$ cat src/rtl/fifo_rd_unpack.sv
// Read-side unpacker for a show-ahead FIFO. Pops DATASIZE-bit words and
// serialises each one into RATIO = DATASIZE/OUTW beats on a valid/ready
// stream, least-significant beat first. A pop counter tracks consumed words.
//
// Ports:
//   rclk      - read-domain clock
//   rst       - synchronous active-high reset
//   rdata     - FIFO head word, valid while rempty_n is high
//   rempty_n  - FIFO not-empty flag
//   rinc      - FIFO pop strobe (head advances on the edge where it is high)
//   out_data  - current beat
//   out_valid - beat valid
//   out_last  - final beat of a word
//   out_ready - downstream accepts a beat on out_valid & out_ready
//   word_cnt  - words popped since reset, wrapping
module fifo_rd_unpack #(
  parameter int unsigned DATASIZE = 40,
  parameter int unsigned OUTW     = 10
) (
  input  logic                rclk,
  input  logic                rst,
  input  logic [DATASIZE-1:0] rdata,
  input  logic                rempty_n,
  output logic                rinc,
  output logic [OUTW-1:0]     out_data,
  output logic                out_valid,
  output logic                out_last,
  input  logic                out_ready,
  output logic [15:0]         word_cnt
);

  localparam int unsigned RATIO = DATASIZE / OUTW;
  localparam int unsigned IdxW  = (RATIO > 1) ? $clog2(RATIO) : 1;

  typedef enum logic {StEmpty, StBusy} state_e;

  state_e              state_q, state_d;
  logic [DATASIZE-1:0] hold_q, hold_d;
  logic [IdxW-1:0]     idx_q, idx_d;
  logic [15:0]         word_cnt_q, word_cnt_d;

  logic busy;
  logic at_last;
  logic [OUTW-1:0] beat;

  assign busy    = (state_q == StBusy);
  assign at_last = (idx_q == IdxW'(RATIO - 1));

  // Pop from EMPTY unconditionally, or as the last beat is accepted so the
  // next word follows with no bubble.
  assign rinc = ~rst & rempty_n & (~busy | (out_ready & at_last));

  // State register
  always_ff @(posedge rclk) begin
    if (rst) begin
      state_q    <= StEmpty;
      hold_q     <= '0;
      idx_q      <= '0;
      word_cnt_q <= '0;
    end else begin
      state_q    <= state_d;
      hold_q     <= hold_d;
      idx_q      <= idx_d;
      word_cnt_q <= word_cnt_d;
    end
  end

  // Next-state logic
  always_comb begin
    state_d    = state_q;
    hold_d     = hold_q;
    idx_d      = idx_q;
    word_cnt_d = word_cnt_q + {15'd0, rinc};
    unique case (state_q)
      StEmpty: begin
        if (rinc) begin
          hold_d  = rdata;
          idx_d   = '0;
          state_d = StBusy;
        end
      end
      StBusy: begin
        if (out_ready) begin
          if (!at_last) begin
            idx_d = idx_q + 1'b1;
          end else if (rinc) begin
            hold_d = rdata;
            idx_d  = '0;
          end else begin
            state_d = StEmpty;
          end
        end
      end
      default: state_d = StEmpty;
    endcase
  end

  // Beat select without a variable-width multiply on the index
  always_comb begin
    beat = '0;
    for (int unsigned b = 0; b < RATIO; b++) begin
      if (idx_q == IdxW'(b)) begin
        beat = hold_q[b*OUTW +: OUTW];
      end
    end
  end

  // Outputs; gated by rst so nothing leaks out before the first reset edge
  always_comb begin
    out_valid = busy & ~rst;
    out_last  = busy & ~rst & at_last;
    out_data  = (busy & ~rst) ? beat : '0;
    word_cnt  = word_cnt_q;
  end

endmodule

$ cat config.mk
export PLATFORM = ihp-sg13g2
export DESIGN_NAME = fifo_rd_unpack
export DESIGN_NICKNAME = d
export VERILOG_FILES = /design/src/rtl/fifo_rd_unpack.sv
export SDC_FILE = /design/constraint.sdc
export NUM_CORES = 1
export LEC_CHECK = 0
export ABC_AREA = 1
export BUFFER_PORTS_ARGS = -buffer_cell sg13g2_buf_2
export CAP_MARGIN = 40
export CORE_MARGIN = 35
export CORE_UTILIZATION = 40
export DETAILED_ROUTE_END_ITERATION = 8
export PLACE_DENSITY_LB_ADDON = 0.1
export SYNTH_ARGS = -nofsm -noshare
export SYNTH_HDL_FRONTEND = slang
export SYNTH_SLANG_ARGS = --single-unit
export TNS_END_PERCENT = 10
$ cat constraint.sdc
create_clock -name rclk -period 3.6 [get_ports rclk]
set_input_delay 0.18 -clock rclk [delete_from_list [all_inputs] [get_ports rclk]]
set_output_delay 0.18 -clock rclk [all_outputs]
set_load 0.005 [all_outputs]
== Word-level counts from Yosys, hierarchy flattened ==
Cells that the tools add are included.
W data, S select, Z words.
Word-level totals
  register bits: 59
  output and inout port bits: 29
  word-level logic and storage cells: 38
Operators by class
  add/subtract/negate cells: 2
  eq/ne operators: 5
  muxes and demuxes: 17
  bitwise operators: 8
  reductions and logical operators: 2
Operators by type and width (number)
  $mux W40: 3
  $pmux W40 S2: 1
  $mux W10: 5
  $add A16 B1 Y16: 1
  $mux W2: 3
  $and A1 B1 Y1: 5
  $eq A2 B2 Y1 const B: 2
  $pmux W2 S2: 1
  $mux W1: 3
  $add A2 B1 Y2 const B: 1
  $eq A2 B1 Y1 const B: 1
  $logic_not A2 Y1: 1
  $ne A2 B1 Y1 const B: 1
  $ne A2 B2 Y1 const B: 1
  $not A1 Y1: 2
  $pmux W1 S2: 1
  $reduce_and A2 Y1: 1
  $or A1 B1 Y1: 1

== Depth between registers and ports, before layout ==
Gate-level depths: netlist of run 1.
  word-level depth: 8
  depth in mapped cells: 12
  gate-level depth less buffers: 12

== Least setup slack after synthesis of run 1 ==
No wires, ideal clock.
  path type: input to register
  start: in rst
  end: reg word_cnt_q[15], in the netlist word_cnt[15]
  arrival time: 1.509 ns
  required time: 3.481 ns
  path slack: 1.972 ns
  cell stages on the path: 11
  buffers on the path: 1
  cells stage by stage: buf_8 nor2_2 nand4_1 nor3_2 nand4_1 nor3_2 nand4_1 nor3_2 nand3_1 nand2b_1 nor2b_2
On the way
  cells in the longest elaborated chain, start to end: 4
Ends and longest elaborated chain
  start: declaration: line 21  | input logic rst,
  $not A1 Y1: line 51  | assign rinc = ~rst & rempty_n & (~busy | (out_ready & at_last));
  $and A1 B1 Y1 (2 in series): line 51
  $add A16 B1 Y16: line 73  | word_cnt_d = word_cnt_q + {15'd0, rinc};
  end signal: assignment: line 64  | word_cnt_q <= word_cnt_d;
  end: declaration: line 40  | logic [15:0] word_cnt_q, word_cnt_d;
Several ways; a longest one is shown, not always the timed one.
A chain may end at the register's enable or synchronous reset.

== Worst setup path in the final report of run 1 ==
  start: reg idx_q[1]
  end: reg word_cnt_q[15], in the netlist word_cnt[15]
On the way
  cells in the longest elaborated chain, start to end: 5
Ends and longest elaborated chain
  start: declaration: line 39  | logic [IdxW-1:0] idx_q, idx_d;
  start signal: assignment: line 63  | idx_q <= idx_d;
  $eq A2 B2 Y1: line 47  | assign at_last = (idx_q == IdxW'(RATIO - 1));
  $and A1 B1 Y1: line 51
  $or A1 B1 Y1: line 51
  $and A1 B1 Y1: line 51
  $add A16 B1 Y16: line 73
No other way between the ends.

==> qor.yml, run 1 <==
drt:
  finalWirelength_um: 11100
  drt_iter0_drc: 77
  drtAntennaViolNets: 0
  drt-wirelength-per-cell_um: 22.5
  viasPerCell: 4.75
  drcViolationCount: 0
  vias: 2353
  dr.pass1.iters: 4
global_route:
  grt_max_degree: 17
  grt_overflow: 0
  antenna_found_initial: 0
  grt_pass1_vias: 2575
  grt_usage_pct: 4.58
  grt_pass1_wl_um: 16800
timing:
  slew_headroom_pct: 92.0
  final-hold-violation-count: 0
  rsz0062_at_grt: "no"
  tns_ns: 0
  worst-slew-pin-transition_ns: 0.200
  skew_ns: 0.00464
  drv_fanout: 1
  slew_violations: 0
  setup_viol: 0
  min_period_over_period_pct: 53.1
  min_period_ns: 1.91
  fmax_mhz: 523
clock_tree:
  path_clk_slew_ns: 0.03
  cts_buffers: 17
  cts_resized: 0
  h-tree-depth: 4
  clock_sinks: 59
  clockBufferDepth: 2
  root_buffer: "buf_4"
  cts_tree: "built"
  clk_latency_ns: 0.33
critical_path:
  slowest_delay_ns: 0.22
  cp-start-kind: "flop"
  cp_cell_sequence: "nand2_2, nand2_1, nand4_1, nor3_2, nand4_1, nor3_2, nand4_1, nor3_2, nand3_1, nand2b_1, nor2b_2"
  worstSetupPathType: "flop to flop"
  slowest_stage: "dfrbpq_1"
  cp.arrival_ns: 2.12
  rrSetupSlack_ns: 1.69
  reg2reg_depth: 11
  cp.required_ns: 3.81
  end_kind: "flop"
  cp_max_fo: 5
logic_synthesis:
  syn_avg_cell_area_um2: 15.4
  synth-seq-area-share_pct: 58.3
  ys_types: 20
  syn_inst: 321
  yosys_warnings: 1
  synth_area_mm2: 0.00496
  ys_ff_latch: 59
pwr:
  p_per_area_mw_per_mm2: 231
  leakagePower_nw: 346
  ir_drop_uv: 4620
final_layout:
  mostFrequentLayoutCells: "buf_2, inv_1, nand2_1, dfrbpq_1, tiehi"
  finish.utilization_pct: 57.3
  layout.cells.most_common: "buf_2"
  area_growth_pct: 35.6
  fin_nets: 536
  antennaDiodeCount: 0
  drive_gt1_share_pct: 19.2
place:
  globalplace.congestion: 0.525
  dp_hpwl_um: 9040
  io_buffers: 72
die:
  fp.dieArea_mm2: 0.0329
  well_tap_count: 0
  rows: 28
  die_x_um: 181
  io_pins: 73
  core_area_mm2: 0.0117
  initial_core_util_pct: 42.3
  die_h_um: 181
run_status:
  status: "finished with violations"
  violations: "max-fanout violations"
min_path:
  hold_class: "input port to flop"
  whs_path_depth: 3
job:
  max_cap_violations: 0
final cells by class:
cell class,instances,area [um2]
timing repair buffer,105,1020
clock buffer,17,392
inverter,61,332
fill,671,5010
sequential,59,2890
clock inverter,5,27.2
multi-input combinational,189,1630
tie,59,428
Yosys cell counts:
master / instances / area share, %
a21oi_1: 3 / 0.55
a221oi_1: 10 / 2.9
a22oi_1: 2 / 0.44
and2_1: 1 / 0.18
buf_1: 10 / 1.5
buf_8: 1 / 0.48
dfrbpq_1: 59 / 58
inv_1: 61 / 6.7
nand2_1: 64 / 9.4
nand2_2: 1 / 0.22
nand2b_1: 1 / 0.18
nand3_1: 1 / 0.18
nand4_1: 4 / 0.88
nor2_1: 33 / 4.8
nor2_2: 1 / 0.22
nor2b_2: 1 / 0.26
nor3_1: 13 / 2.4
nor3_2: 3 / 0.99
o21ai_1: 51 / 9.3
tiehi: 1 / 0.15
cells by family (layout without fill, tap and decap cells):
| kind of cell | count (synthesis) | after routing | synth area share [%] |
|---|---|---|---|
| buffers and inverters | 72 | 188 | 8.64 |
| AND/OR/NAND/NOR | 123 | 123 | 19.7 |
| AO/OA/AOI/OAI | 66 | 66 | 13.2 |
| flip-flops | 59 | 59 | 58.3 |
| other | 1 | 59 | 0.146 |
report_power, final:
part | switching, W | internal, W
Sequential | 0.00000917 | 0.000927
Clock | 0.000185 | 0.000338
Combinational | 0.0000537 | 0.0000395
Total | 0.000248 | 0.00130
critical path, delay by kind of cell (launching register included):
| kind | cells | cell delay (ns) |
|---|---|---|
| simple gates | 11 | 1.55 |
| flops | 1 | 0.22 |
timing repair:
action / CTS / global route
endpoints found under the hold margin: 0 / 14
setup endpoints to repair: 0 / 0
setup buffers: 0 / 0
hold buffers: 0 / 14
through the flow:
| step | setup slack (ns) | hold WS [ns] | std cells | cell area [um2] | total power, W |
|---|---|---|---|---|---|
| global route | 1.42 | 0.00122 | 495 | 6720 | 0.00161 |
| finish | 1.69 | 0.0140 | 495 | 6720 | 0.00155 |
| global placement | 1.79 | 0.289 | 459 | 6070 | 0.00103 |
| floorplan | 1.97 | 0.277 | 379 | 5380 | 0.000990 |
| CTS | 1.70 | 0.00352 | 481 | 6490 | 0.00155 |
| detailed placement | 1.72 | 0.290 | 459 | 6070 | 0.00103 |
final timing paths:
kind | start | to
max | idx_q[1]$_SDFFE_PP0P_ | word_cnt[15]$_SDFF_PP0_
min | rdata[27] | hold_q[27]$_SDFFE_PP0P_
max reg2reg | idx_q[1]$_SDFFE_PP0P_ | word_cnt[15]$_SDFF_PP0_
min reg2reg | hold_q[18]$_SDFFE_PP0P_ | hold_q[18]$_SDFFE_PP0P_
metal layers:
metal / track usage, % / routed length [um] / share of wire (%)
Metal2: 11.3 / 6210 / 56
Metal3: 7.47 / 4810 / 43
Metal4: 0 / 105 / 0.94
Metal5: 0 / 0 / 0
state kept, by name, summed over array words and instances, names as in the netlist:
register	cells
hold_q	40
word_cnt	16
idx_q	2
busy	1
Note: power is estimated with default switching activity, not from simulation.
==> inputs of run 2 (changes only) <==
==> constraint.sdc (replaced) <==
create_clock -name rclk -period 1.85 [get_ports rclk]
set_input_delay 0.0925 -clock rclk [delete_from_list [all_inputs] [get_ports rclk]]
set_output_delay 0.0925 -clock rclk [all_outputs]
set_load 0.005 [all_outputs]
==> run 2 against run 1 <==
Effect of this change: combinational power up 140%; cell area up 8.5%; die area unchanged; sequential share of layout area down 3.3 points; the flow still finishes with violations (max-fanout violations); clock power up 97%; wire length up 5.5%; highest routed layer unchanged; largest power group unchanged; via count up 7.6%; power up 98%.
==> qor.yml, run 2 (synthesis gave the netlist of run 1 again) <==
global_route:
  grt_usage_pct: 4.88
  antenna_found_initial: 0
  grt_overflow: 0
  grt_max_degree: 17
  grt_pass1_vias: 2586
  grt_pass1_wl_um: 17700
clock_tree:
  clk_latency_ns: 0.33
  cts_buffers: 17
  h-tree-depth: 4
  path_clk_slew_ns: 0.03
  clock_sinks: 59
  root_buffer: "buf_4"
  clockBufferDepth: 2
  cts_tree: "built"
pwr:
  leakagePower_nw: 319
  p_per_area_mw_per_mm2: 422
  ir_drop_uv: 6540
  design_power_total_w: 0.00307
final_layout:
  finalInstanceArea_mm2: 0.00729
  layoutNonFillerInstCount: 537
  mostFrequentLayoutCells: "buf_2, inv_1, nand2_1, tiehi, dfrbpq_1"
  drive_gt1_share_pct: 18.6
  antennaDiodeCount: 0
  fin_nets: 578
  largest_reg_flops: 40
  fillCellCount: 633
  area_growth_pct: 47.1
  regArea_mm2: 0.00289
  multiInputGateArea_mm2: 0.00164
  top_register: "hold_q"
  layout.cells.most_common: "buf_2"
die:
  die_h_um: 181
  io_pins: 73
  die_x_um: 181
  fp.dieArea_mm2: 0.0329
  well_tap_count: 0
  core_area_mm2: 0.0117
  initial_core_util_pct: 42.3
  rows: 28
job:
  max_cap_violations: 0
timing:
  setup_viol: 0
  min_period_ns: 1.75
  skew_ns: 0.00234
  drv_fanout: 1
  min_period_over_period_pct: 94.6
  final-hold-violation-count: 0
  worst-slew-pin-transition_ns: 0.201
  slew_violations: 0
  rsz0062_at_grt: "yes"
  fmax_mhz: 572
  slew_headroom_pct: 92.0
drt:
  finalWirelength_um: 11700
  drt_iter0_drc: 109
  viasPerCell: 4.71
  vias: 2531
  drtAntennaViolNets: 0
  drt-wirelength-per-cell_um: 21.9
  dr.pass1.iters: 4
  drcViolationCount: 0
critical_path:
  end_kind: "flop"
  cp_cell_sequence: "nand2_2, nand2_2, nand4_1, nor3_2, nand4_1, nor3_2, nand4_1, nor3_2, buf_1, and2_1, nor2_1, nor2_1"
  r2r-start: "idx_q[1]$_SDFFE_PP0P_"
  cp.arrival_ns: 1.96
  worstSetupPathType: "flop to flop"
  cp-start-kind: "flop"
  slowest_delay_ns: 0.20
  cp_max_fo: 4
  cp.required_ns: 2.06
  slowest_stage: "dfrbpq_2"
  critPathLaunch: "idx_q[1]$_SDFFE_PP0P_"
  cp_top_family: "simple AND/OR/NAND/NOR gates"
  crit_buf_inv: 1
place:
  dp_hpwl_um: 9080
  globalplace.congestion: 0.521
  dp.cells: 460
  io_buffers: 72
  dpl_cell_area_mm2: 0.00609
run_status:
  status: "finished with violations"
  violations: "max-fanout violations"
min_path:
  hp-start: "rst"
  hold_class: "input port to flop"
[run 2: metrics by stage]
step | TNS, ns | util (%) | hold WS, ns | worst slack (ns)
CTS | 0 | 61.3 | 0.0608 | 0.00152
global route | -0.0880 | 62.1 | 0.0830 | -0.0543
floorplan | 0 | - | 0.192 | 0.224
global placement | 0 | 51.9 | 0.257 | 0.106
finish | 0 | 62.1 | 0.0665 | 0.101
detailed placement | -0.0158 | 51.9 | 0.263 | -0.0158
[run 2: report_power, final]
group | total, W | internal, W | switching [W]
Sequential | 0.00182 | 0.00180 | 0.0000179
Combinational | 0.000222 | 0.000111 | 0.000111
Clock | 0.00103 | 0.000658 | 0.000373
[run 2: layer usage]
layer,wire length (um),GRT usage (%)
Metal5,0,0
Metal3,4930,7.27
Metal2,6690,12.8
Metal4,121,0
[run 2: layout make-up]
class | count | area share [%]
flip-flops and latches | 59 | 39.7
multi-input cells | 189 | 22.4
repair buffers | 147 | 21.7
tie cells | 59 | 5.87
clock buffers | 17 | 5.37
inverters | 61 | 4.55
clock inverters | 5 | 0.373
[run 2: worst min-delay path, delay by kind of cell]
kind	cells	cell delay, ns
buf+inv	2	0.20
compound gates	1	0.06
[run 2: worst paths after layout]
check	end	slack, ns	cells after the start
max	word_cnt[14]$_SDFF_PP0_	0.10	12
min	busy$_SDFF_PP0_	0.07	3
max reg2reg	word_cnt[14]$_SDFF_PP0_	0.10	12
min reg2reg	hold_q[37]$_SDFFE_PP0P_	0.30	2
[run 2: what timing repair did]
item	in CTS	in global routing
hold endpoints to repair	42	0
pin swaps	1	7
resized for setup	0	3
endpoints found under the setup margin	1	5
hold buffers	42	0
setup buffers	1	12
